`src/rtl/satd_block_ctrl.sv`:
```
// ----------------------------------------------------------------------------
// satd_block_ctrl
//   Sequencer for one 8x8 SATD block evaluation. It clears the row-difference
//   stage, fetches ROWS ORG/CUR row pairs from the pixel source, tags every
//   difference row with its index and a last flag, waits out the
//   Hadamard/accumulate pipeline and then pulses done.
//
// Parameters
//   ROWS      rows per block (2 .. 2**ADDR_W)
//   ADDR_W    width of the row address and the row tags
//   PIPE_LAT  cycles from the last diff row valid to the final SATD result (>= 1)
//
// Ports
//   clk        clock, rising edge
//   rst        asynchronous reset, active-low
//   start      start one block, sampled only in IDLE
//   abort      cancel the current block, no done is issued
//   row_valid  source presents the ORG/CUR row row_addr this cycle
//   row_req    row request to the pixel source
//   row_addr   requested row index (0 outside FETCH)
//   diff_ena   difference stage enable
//   diff_clr   difference stage synchronous clear
//   diff_vld   difference outputs hold a valid row (registered)
//   diff_row   index of the row on the difference outputs (registered)
//   diff_last  diff_vld row is the last row of the block (registered)
//   busy       high in every state except IDLE
//   done       one-cycle pulse, block SATD result valid downstream
// ----------------------------------------------------------------------------
module satd_block_ctrl #(
    parameter int ROWS     = 8,
    parameter int ADDR_W   = 3,
    parameter int PIPE_LAT = 4
) (
    input  logic              clk,
    input  logic              rst,
    input  logic              start,
    input  logic              abort,
    input  logic              row_valid,
    output logic              row_req,
    output logic [ADDR_W-1:0] row_addr,
    output logic              diff_ena,
    output logic              diff_clr,
    output logic              diff_vld,
    output logic [ADDR_W-1:0] diff_row,
    output logic              diff_last,
    output logic              busy,
    output logic              done
);

    localparam int LAT_W = (PIPE_LAT > 1) ? $clog2(PIPE_LAT) : 1;

    typedef enum logic [2:0] {
        ST_IDLE  = 3'd0,
        ST_CLEAR = 3'd1,
        ST_FETCH = 3'd2,
        ST_DRAIN = 3'd3,
        ST_DONE  = 3'd4
    } state_t;

    state_t            state_r;
    state_t            state_s;
    logic [ADDR_W-1:0] row_cnt_r;
    logic [ADDR_W-1:0] row_cnt_s;
    logic [LAT_W-1:0]  lat_cnt_r;
    logic [LAT_W-1:0]  lat_cnt_s;
    logic              accept_s;
    logic              last_row_s;
    logic              lat_end_s;

    assign last_row_s = (row_cnt_r == ADDR_W'(ROWS - 1));
    assign lat_end_s  = (lat_cnt_r == LAT_W'(PIPE_LAT - 1));

    // Next-state, counter updates and state-decoded outputs.
    always_comb begin
        state_s   = state_r;
        row_cnt_s = row_cnt_r;
        lat_cnt_s = lat_cnt_r;
        accept_s  = 1'b0;
        row_req   = 1'b0;
        row_addr  = '0;
        diff_ena  = 1'b0;
        diff_clr  = 1'b0;
        busy      = 1'b1;
        done      = 1'b0;
        case (state_r)
            ST_IDLE: begin
                busy      = 1'b0;
                row_cnt_s = '0;
                lat_cnt_s = '0;
                // abort wins over a simultaneous start
                if (start && !abort) begin
                    state_s = ST_CLEAR;
                end else begin
                    state_s = ST_IDLE;
                end
            end
            ST_CLEAR: begin
                // the difference stage only clears while it is enabled
                diff_clr  = 1'b1;
                diff_ena  = 1'b1;
                row_cnt_s = '0;
                if (abort) begin
                    state_s = ST_IDLE;
                end else begin
                    state_s = ST_FETCH;
                end
            end
            ST_FETCH: begin
                row_req  = 1'b1;
                row_addr = row_cnt_r;
                diff_ena = row_valid;
                if (abort) begin
                    state_s   = ST_IDLE;
                    row_cnt_s = '0;
                    lat_cnt_s = '0;
                end else if (row_valid) begin
                    accept_s = 1'b1;
                    if (last_row_s) begin
                        // counter parks at 0 instead of running past ROWS-1
                        state_s   = ST_DRAIN;
                        row_cnt_s = '0;
                        lat_cnt_s = '0;
                    end else begin
                        row_cnt_s = row_cnt_r + ADDR_W'(1);
                    end
                end else begin
                    state_s = ST_FETCH;
                end
            end
            ST_DRAIN: begin
                if (abort) begin
                    state_s   = ST_IDLE;
                    lat_cnt_s = '0;
                end else if (lat_end_s) begin
                    state_s   = ST_DONE;
                    lat_cnt_s = '0;
                end else begin
                    lat_cnt_s = lat_cnt_r + LAT_W'(1);
                end
            end
            ST_DONE: begin
                done    = 1'b1;
                state_s = ST_IDLE;
            end
            default: begin
                busy      = 1'b0;
                state_s   = ST_IDLE;
                row_cnt_s = '0;
                lat_cnt_s = '0;
            end
        endcase
    end

    // State and counter registers.
    always_ff @(posedge clk or negedge rst) begin
        if (!rst) begin
            state_r   <= ST_IDLE;
            row_cnt_r <= '0;
            lat_cnt_r <= '0;
        end else begin
            state_r   <= state_s;
            row_cnt_r <= row_cnt_s;
            lat_cnt_r <= lat_cnt_s;
        end
    end

    // Row tags that travel with the difference stage output one cycle after acceptance.
    always_ff @(posedge clk or negedge rst) begin
        if (!rst) begin
            diff_vld  <= 1'b0;
            diff_row  <= '0;
            diff_last <= 1'b0;
        end else if (accept_s) begin
            diff_vld  <= 1'b1;
            diff_row  <= row_cnt_r;
            diff_last <= last_row_s;
        end else begin
            diff_vld  <= 1'b0;
            diff_row  <= diff_row;
            diff_last <= 1'b0;
        end
    end

endmodule

```
`config.mk`:
```
export PLATFORM = asap7
export DESIGN_NAME = satd_block_ctrl
export DESIGN_NICKNAME = d
export VERILOG_FILES = /design/src/rtl/satd_block_ctrl.sv
export SDC_FILE = /design/constraint.sdc
export NUM_CORES = 1
export LEC_CHECK = 0
export BUFFER_PORTS_ARGS = -buffer_cell BUFx2_ASAP7_75t_R
export CAP_MARGIN = 20
export CORE_MARGIN = 1.2
export CORE_UTILIZATION = 35
export CORNER = BC
export CTS_CLUSTER_DIAMETER = 50
export CTS_CLUSTER_SIZE = 25
export DETAILED_ROUTE_END_ITERATION = 7
export PLACE_DENSITY_LB_ADDON = 0.1
export SYNTH_ARGS = -nofsm -noshare
export SYNTH_HDL_FRONTEND = slang
export SYNTH_SLANG_ARGS = --single-unit
```
`constraint.sdc`:
```
# times in ps, capacitances in fF
create_clock -name clk -period 160 [get_ports clk]
set_input_delay 24 -clock clk [delete_from_list [all_inputs] [get_ports clk]]
set_output_delay 24 -clock clk [all_outputs]
set_load 0.5 [all_outputs]
```
=== Word-level counts from Yosys, hierarchy flattened ===
Index checks and enable logic that the tools add are counted.

* Output and inout bits: 13
* Bits of input ports: 5
* Bits in registers: 13
* Word-level logic and storage cells: 58

* Reduce and logical (&&, ||, !) cells: 9
* $add $sub $neg: 2
* Bitwise operators: 2
* Equal/unequal tests: 10
* Muxes and demuxes: 29

{| class="wikitable"
|+ Operator list
! cell !! count
|-
| 3-bit two-way mux || 9
|-
| 2-bit two-way mux || 6
|-
| 3-bit case mux with 4 select lines || 1
|-
| 1-bit two-way mux || 10
|-
| 3-bit != test (second input constant) || 3
|-
| 3-bit by 2-bit equality test with 1-bit output (second input constant) || 2
|-
| 3-bit equality test (second input constant) || 2
|-
| 2-bit case mux with 3 select lines || 1
|-
| 3-bit case mux with 2 select lines || 1
|-
| 4-bit != test (second input constant) || 1
|-
| 2-bit AND reduction || 2
|-
| 2-bit OR reduction || 2
|-
| 4-bit OR reduction || 1
|-
| 3-bit by 1-bit adder with 3-bit output (second input constant) || 1
|-
| 3-bit by 1-bit equality test with 1-bit output (second input constant) || 1
|-
| 3-bit zero test || 1
|-
| 3-bit AND reduction || 1
|-
| 2-bit by 1-bit adder with 2-bit output (second input constant) || 1
|-
| 2-bit equality test (second input constant) || 1
|-
| 1-bit inverter || 2
|-
| 1-bit case mux with 2 select lines || 1
|-
| 1-bit logical AND || 1
|-
| 1-bit zero test || 1
|}

=== Logic depth before layout (Yosys ltp) ===
Gate-level depths: netlist of the first run.

* Depth in word-level cells: 5
* Mapped depth: 6
* Depth with buffers taken out: 4

=== Worst setup path after synthesis of the first run ===
No wires, ideal clock.

* Path type: register to register
* From: reg state_r[1]
* To: reg row_cnt_r[2]
* Clock period less this slack: 153.7 ps
* Library setup time: 14.6 ps
* Arrival time: 139.0 ps
* Buffers on the path: 2
* Data required time: 145.4 ps
* Stages on the path, launching flop included: 7
* Path slack: 6.3 ps
* Path through: DFFASRHQNx1 > BUFx6f > INVx5 > AND5x2 > BUFx6f > AND4x1 > AO21x2

* Word-level cells in the longest chain between the ends: 4
* Elaborated cells on any way between the ends: 8
* Classes of those cells: eq/ne: 4; mux: 1; bitwise: 1; reduce/logical: 2

{| class="wikitable"
|+ RTL lines
! what !! RTL line !! text
|-
| start: declaration || 60 || <nowiki>state_t state_r;</nowiki>
|-
| start signal: assignment || 161 || <nowiki>state_r <= state_s;</nowiki>
|-
| 3-bit by 2-bit equality test with 1-bit output or 3-bit equality test (tied branches) || 85 || <nowiki>case (state_r)</nowiki>
|-
| 2-bit OR reduction (no line) || n/a ||
|-
| 1-bit inverter (no line) || n/a ||
|-
| 2-bit AND reduction (no line) || n/a ||
|-
| end signal: assignment || 162 || <nowiki>row_cnt_r <= row_cnt_s;</nowiki>
|-
| end: declaration || 62 || <nowiki>logic [ADDR_W-1:0] row_cnt_r;</nowiki>
|}

Several ways; a longest one is shown, not always the timed one.
A chain may end at the register's enable or synchronous reset.

=== Worst setup path after layout of the first run ===
* From: reg state_r[1]
* To: out row_addr[1]

* Word-level cells in the longest chain between the ends: 2

{| class="wikitable"
|+ RTL lines
! what !! RTL line !! text
|-
| 3-bit by 2-bit equality test with 1-bit output || 85 ||
|-
| 3-bit two-way mux || 85 ||
|-
| end: declaration || 40 || <nowiki>output logic [ADDR_W-1:0] row_addr,</nowiki>
|}

No other way between the ends.

==> flow_summary.toml, run 1 <==
[routing]
wl_per_cell_um = 1.35
routed_wl_um = 237
drc = 0
dr.pass1.iters = 2
via_per_inst = 5.27
initialDrtViolationCount = 13
wl_m3_um = 114
m2Wirelength_um = 97
vias = 922
wl_m4_um = 13
ant_nets = 0

[sta]
hold_viol = 0
grt_setup_unrepaired = "true"
fmax_mhz = 5730
report.final.slew_viol_count = 0
setup_viol_count_final = 19
worst_pin_slew_ps = 43.1
finClkSkew_ps = 2.51
worst_slack_ps = -14.5
min_period_over_period = 1.09
relSlewSlack = 0.865
fin_setup_tns_ps = -167
fin_crit_ps = 175

[setup_path]
slowest_stage = "DFFASRHQNx1"
cp.arrival_ps = 151
critPathMaxFanout = 6
crit_path_start_kind = "flip-flop"
ff2ff_setup_slack_ps = -14
cp_top_family = "flip-flops"
worst-path-buf-inv = 3
end_kind = "primary output"
crit_path_cell_trace = "BUFx6f > INVx5 > AND3x4 > AND2x4 > BUFx3"
critPathRequiredTime_ps = 136
rr_worst_depth = 7
max_stage_delay_ps = 44
timing.rr.end = "lat_cnt_r[0]"
crit-reg2reg-launch = "state_r[1]"
crit_type = "reg2out"

[die]
die_h_um = 8.15
core_area_um2 = 30.6
dieArea_um2 = 66.4
rows = 20
start_util = 0.378
die_w_um = 8.15
io_pins = 18

[global_route]
grt_max_degree = 14
grt_use_total = 0.0467
grt_pass1_vias = 829
overflow = 0
grt_pass1_wl_um = 390

[finish]
layout.nets = 141
register_area_um2 = 4.93
area_growth_pct = 48.6
instances_no_fill = 175
n_fill_cell = 169
antennaDiodeCount = 0
multi_input_area_um2 = 5.41
layout-drive-gt1-share = 0.519

[clocking]
clkLatencyLatePin_ps = 32
clkTransAtPathRegs_ps = 19
cts_tree = "built"
cts.path.max_buffers = 2
root_buffer = "BUFx2"
cts_sinks = 13
cts_buffers = 3
h-tree-depth = 1

[power]
leakagePower_nw = 10.8
ir_drop_v = 0.0110
powerDensity_nw_per_um2 = 23200

[logic_synthesis]
synthTopCellsByArea = "DFFASRHQNx1 (43%), INVx1 (5.7%), NAND2x1 (4.5%)"
ys_async_sr_fraction = 1.00
synthAdderAreaFrac = 0
synth_compound_area_frac = 0.144
yosysMostFrequentCell = "INVx1"
synth_simple_gate_area_share = 0.263
yosysUniqueCellTypes = 30
syn-cell-area_um2 = 11.6
synth_common_cells = "INVx1 (15), DFFASRHQNx1 (13), NAND2x1 (6)"
ys_seq_elements = 13
synth_seq_area_share = 0.426
synth_comb_area_leader = "simple AND/OR/NAND/NOR gates"
synth_top_area_frac = 0.426
synthCells = 83
ys.flop_type = "DFFASRHQNx1"
yosys.area.top_type = "DFFASRHQNx1"
yosysWarnings = 1
synth_xor_xnor_area_share = 0.0277
avgSynthCellArea_um2 = 0.139

[placement]
dp.cells = 153
gp_congestion = 0.452
hpwl_um = 174
io_buffers = 17

[run]
drv_cap = 0

[outcome]
status = "finished, violations left"
violations = "negative setup slack"

[hold_path]
hp-class = "in2async"
-- logic make-up after synthesis --
logic type                Yosys count
AOI/OAI and AO/OA                  14
xor gates and xnor gates            2
buffers and inverters              24
DFF                                13
other                               1
and+or+nand+nor                    29
-- through the flow --
| stage | total power [W] | area [um2] | setup slack (ps) | utilization | hold slack (ps) |
|---|---|---|---|---|---|
| 2_1_floorplan | 0.000250 | 12.1 | 6.32 | - | 7.10 |
| 3_3_place_gp | 0.000292 | 14.6 | 5.92 | 0.477 | 28.4 |
| 3_5_place_dp | 0.000292 | 14.6 | 7.23 | 0.477 | 28.2 |
| 4_1_cts | 0.000384 | 16.3 | -13.2 | 0.531 | 6.71 |
| 5_1_grt | 0.000418 | 17.2 | -21.0 | 0.562 | 4.94 |
| 6_report | 0.000400 | 17.2 | -14.5 | 0.562 | 4.42 |
-- routing by layer --
layer  GRT usage  vias up  share of wire
M7             0        -              0
M4        0.0116       12          0.055
M6             0        0              0
M1             -      363              -
M3        0.0908       40           0.48
M5        0.0256        0          0.051
M2         0.101      507           0.41
-- flip-flops by register name, summed over array words and instances (netlist names) --
signal and count:
row_cnt_r 3, lat_cnt_r 2, diff_last 1, state_r 3
diff_row 3, diff_vld 1
-- cells in the final DEF, fill, tap and decap left out --
cell,netlist,layout
BUFx3,0,23
BUFx2,2,15
INVx1,15,14
DFFASRHQNx1,13,13
TIEHIx1,1,13
BUFx6f,3,7
NAND2x1,6,5
OA21x2,4,4
OR3x1,4,4
INVx2,2,3
AND2x4,0,3
OR4x1,3,3
OAI21x1,3,3
AND3x2,0,2
AND5x1,2,2
AO21x2,2,2
AOI22x1,2,2
INVx5,1,1
AND3x4,0,1
NAND2x2,0,1
NOR2x2,1,1
AND5x2,1,1
XNOR2x2,1,1
OR2x2,1,1
AO21x1,1,1
AND4x1,1,1
AND4x2,1,1
XOR2x2,1,1
AO221x1,1,1
AND2x2,4,1
NAND3x1,1,1
AOI211x1,1,1
OR5x1,1,1
BUFx4f,1,1
-- worst max-delay path by stage --
stage | startpoint | endpoint | depth (start not counted)
after floorplan | state_r[1] | row_cnt_r[2] | 6
after global placement | state_r[1] | lat_cnt_r[0] | 5
after detailed placement | state_r[1] | lat_cnt_r[0] | 5
after CTS | state_r[1] | diff_ena | 5
after global routing | state_r[1] | diff_ena | 5
final | state_r[1] | row_addr[1] | 5
-- power breakdown --
| part | switching (W) | internal, W |
|---|---|---|
| clock | 0.0000415 | 0.0000332 |
| sequential | 0.0000142 | 0.000128 |
| combinational | 0.0000786 | 0.000104 |
| total | 0.000134 | 0.000266 |
-- repair_timing --
action | 4_1_cts | 5_1_grt
endpoints found under the setup margin | 8 | 19
setup buffers | 9 | 8
endpoints found under the hold margin | 13 | 0
gates resized for setup | 13 | 9
hold buffers | 1 | 0
pin swaps | 7 | 11
-- final cells by class --
| cell class | count | area share |
|---|---|---|
| multi-input combinational | 45 | 0.314 |
| sequential | 13 | 0.286 |
| timing repair buffer | 42 | 0.230 |
| tap | 40 | 0.0678 |
| inverter | 18 | 0.0517 |
| tie | 13 | 0.0331 |
| clock buffer | 4 | 0.0169 |
(Power assumes the default switching activity.)
==> run 2: changes to the inputs <==
--- a/config.mk
+++ b/config.mk
@@ -14,5 +14,5 @@
 export CTS_CLUSTER_SIZE = 25
 export DETAILED_ROUTE_END_ITERATION = 7
-export PLACE_DENSITY_LB_ADDON = 0.1
+export PLACE_DENSITY_LB_ADDON = 0.3
 export SYNTH_ARGS = -nofsm -noshare
 export SYNTH_HDL_FRONTEND = slang
==> constraint.sdc (replaced) <==
# times in ps, capacitances in fF
create_clock -name clk -period 160 [get_ports clk]
set_input_delay 24 -clock clk [delete_from_list [all_inputs] [get_ports clk]]
set_output_delay 24 -clock clk [all_outputs]
set_load 2 [all_outputs]
==> run 2 against run 1 <==
  * The run still ends with negative setup slack unresolved
  * Total power is 1.5% higher
  * Global-route usage is 0.050 points lower
  * Combinational power is 4% higher
  * Final cell count is 1.7% lower
  * Maximum frequency is 0.83% higher
  * Sequential power hardly changed
==> flow_summary.toml, run 2 (synthesis gave the netlist of run 1 again) <==
[power]
pwr-share-clk = 0.177
ir_drop_v = 0.0122
p_sw_w = 0.000142
leakagePower_nw = 10.8
seqPwrFrac = 0.353
swShare = 0.350
internal_power_w = 0.000264
power_frac_comb = 0.470
powerDensity_nw_per_um2 = 23600

[placement]
dp.cells = 153
dpl_cell_area_um2 = 14.5
gp_congestion = 0.473
io_buffers = 17
hpwl_um = 165

[sta]
relSlewSlack = 0.866
fmax_mhz = 5780
setup_viol_count_final = 17
report.final.slew_viol_count = 0
finClkSkew_ps = 2.12
hold_viol = 0
min_period_over_period = 1.08
fin_crit_ps = 173
grt_setup_unrepaired = "true"
worst_pin_slew_ps = 42.8
worst_slack_ps = -13.1
timing.hold.ws_ps = 5.98

[setup_path]
end_kind = "primary output"
crit_path_start_kind = "flip-flop"
crit_type = "reg2out"
worst-path-buf-inv = 2
critPathRequiredTime_ps = 136
max_stage_delay_ps = 45
critPathMaxFanout = 6
cp.arrival_ps = 149
slowest_stage = "DFFASRHQNx1"
crit_path_cell_trace = "BUFx6f > AND3x4 > AO21x1 > BUFx3"
cp_top_family = "flip-flops"

[routing]
ant_nets = 0
wl_m4_um = 13
wl_per_cell_um = 1.35
dr.pass1.iters = 3
initialDrtViolationCount = 20
top_layer = "M5"
wl_m3_um = 117
routed_wl_um = 232
vias = 891
drc = 0
m2Wirelength_um = 87
via_per_inst = 5.18

[outcome]
violations = "negative setup slack"
status = "finished, violations left"

[global_route]
grt_pass1_wl_um = 401
grt_max_degree = 14
grt_pass1_vias = 900
grt_use_total = 0.0462
overflow = 0

[die]
dieArea_um2 = 66.4
die_w_um = 8.15
die_h_um = 8.15
start_util = 0.378
io_pins = 18
rows = 20
core_area_um2 = 30.6

[finish]
layout.nets = 138
final_cell_mix = "BUFx3 (19), INVx1 (14), BUFx2 (14)"
layout-drive-gt1-share = 0.508
reg_top3 = "diff_row x3, row_cnt_r x3, state_r x3"
area_growth_pct = 48.7
instances_no_fill = 172
antennaDiodeCount = 0
postLayoutCellArea_um2 = 17.2
layout_commonest_cell = "BUFx3"

[run]
drv_cap = 0

[clocking]
cts_tree = "built"
clkLatencyLatePin_ps = 30
cts_sinks = 13
cts_buffers = 3
root_buffer = "BUFx2"
cts.path.max_buffers = 2
h-tree-depth = 1
clkTransAtPathRegs_ps = 17

[hold_path]
hp-class = "in2async"
## run 2: what timing repair did
| action | 4_1_cts | 5_1_grt |
|---|---|---|
| endpoints found under the setup margin | 13 | 15 |
| gates resized for setup | 28 | 5 |
| pin swaps | 13 | 5 |
| setup buffers | 10 | 4 |
| hold buffers | 1 | 0 |
| endpoints found under the hold margin | 13 | 0 |
## run 2: final timing paths
check	startpoint	endpoint	slack, ps	cells after the start
min in group clk	abort	state_r[1]	17	4
max in group asynchronous	rst	state_r[1]	143	2
min reg2reg	lat_cnt_r[1]	lat_cnt_r[1]	45	1
max reg2reg	state_r[1]	row_cnt_r[1]	-11	8
max	state_r[0]	diff_ena	-13	4
min	rst	diff_row[0]	6	2
## run 2: power groups by stage
stage / clock [W] / sequential [W] / combinational, W
after floorplan: 0 / 0.000149 / 0.000113
after global placement: 0 / 0.000145 / 0.000159
after detailed placement: 0 / 0.000146 / 0.000159
after CTS: 0.0000745 / 0.000143 / 0.000183
after global routing: 0.0000774 / 0.000144 / 0.000201
final: 0.0000720 / 0.000143 / 0.000191
## run 2: metrics by stage
stage                     setup slack (ps)  utilization  total power [W]  setup TNS, ps
after floorplan                       6.32            -         0.000262              0
after global placement               0.632        0.475         0.000305              0
after detailed placement             -1.51        0.475         0.000305          -2.44
after CTS                            -15.2        0.547         0.000400          -94.4
after global routing                 -18.4        0.562         0.000423           -195
final                                -13.1        0.562         0.000406           -124
## run 2: routing by layer
layer  GRT usage  vias to the layer above
M3        0.0932                       38
M7             0                        -
M6             0                        0
M5        0.0287                        0
M1             -                      357
M4       0.00793                       12
M2        0.0960                      484
## run 2: cell type report
type                       instances  area, um2
fill                             157       13.4
timing repair buffer              39       3.85
sequential                        13       4.93
tap                               40       1.17
tie                               13      0.569
clock buffer                       4      0.292
multi-input combinational         45       5.51
inverter                          18      0.904
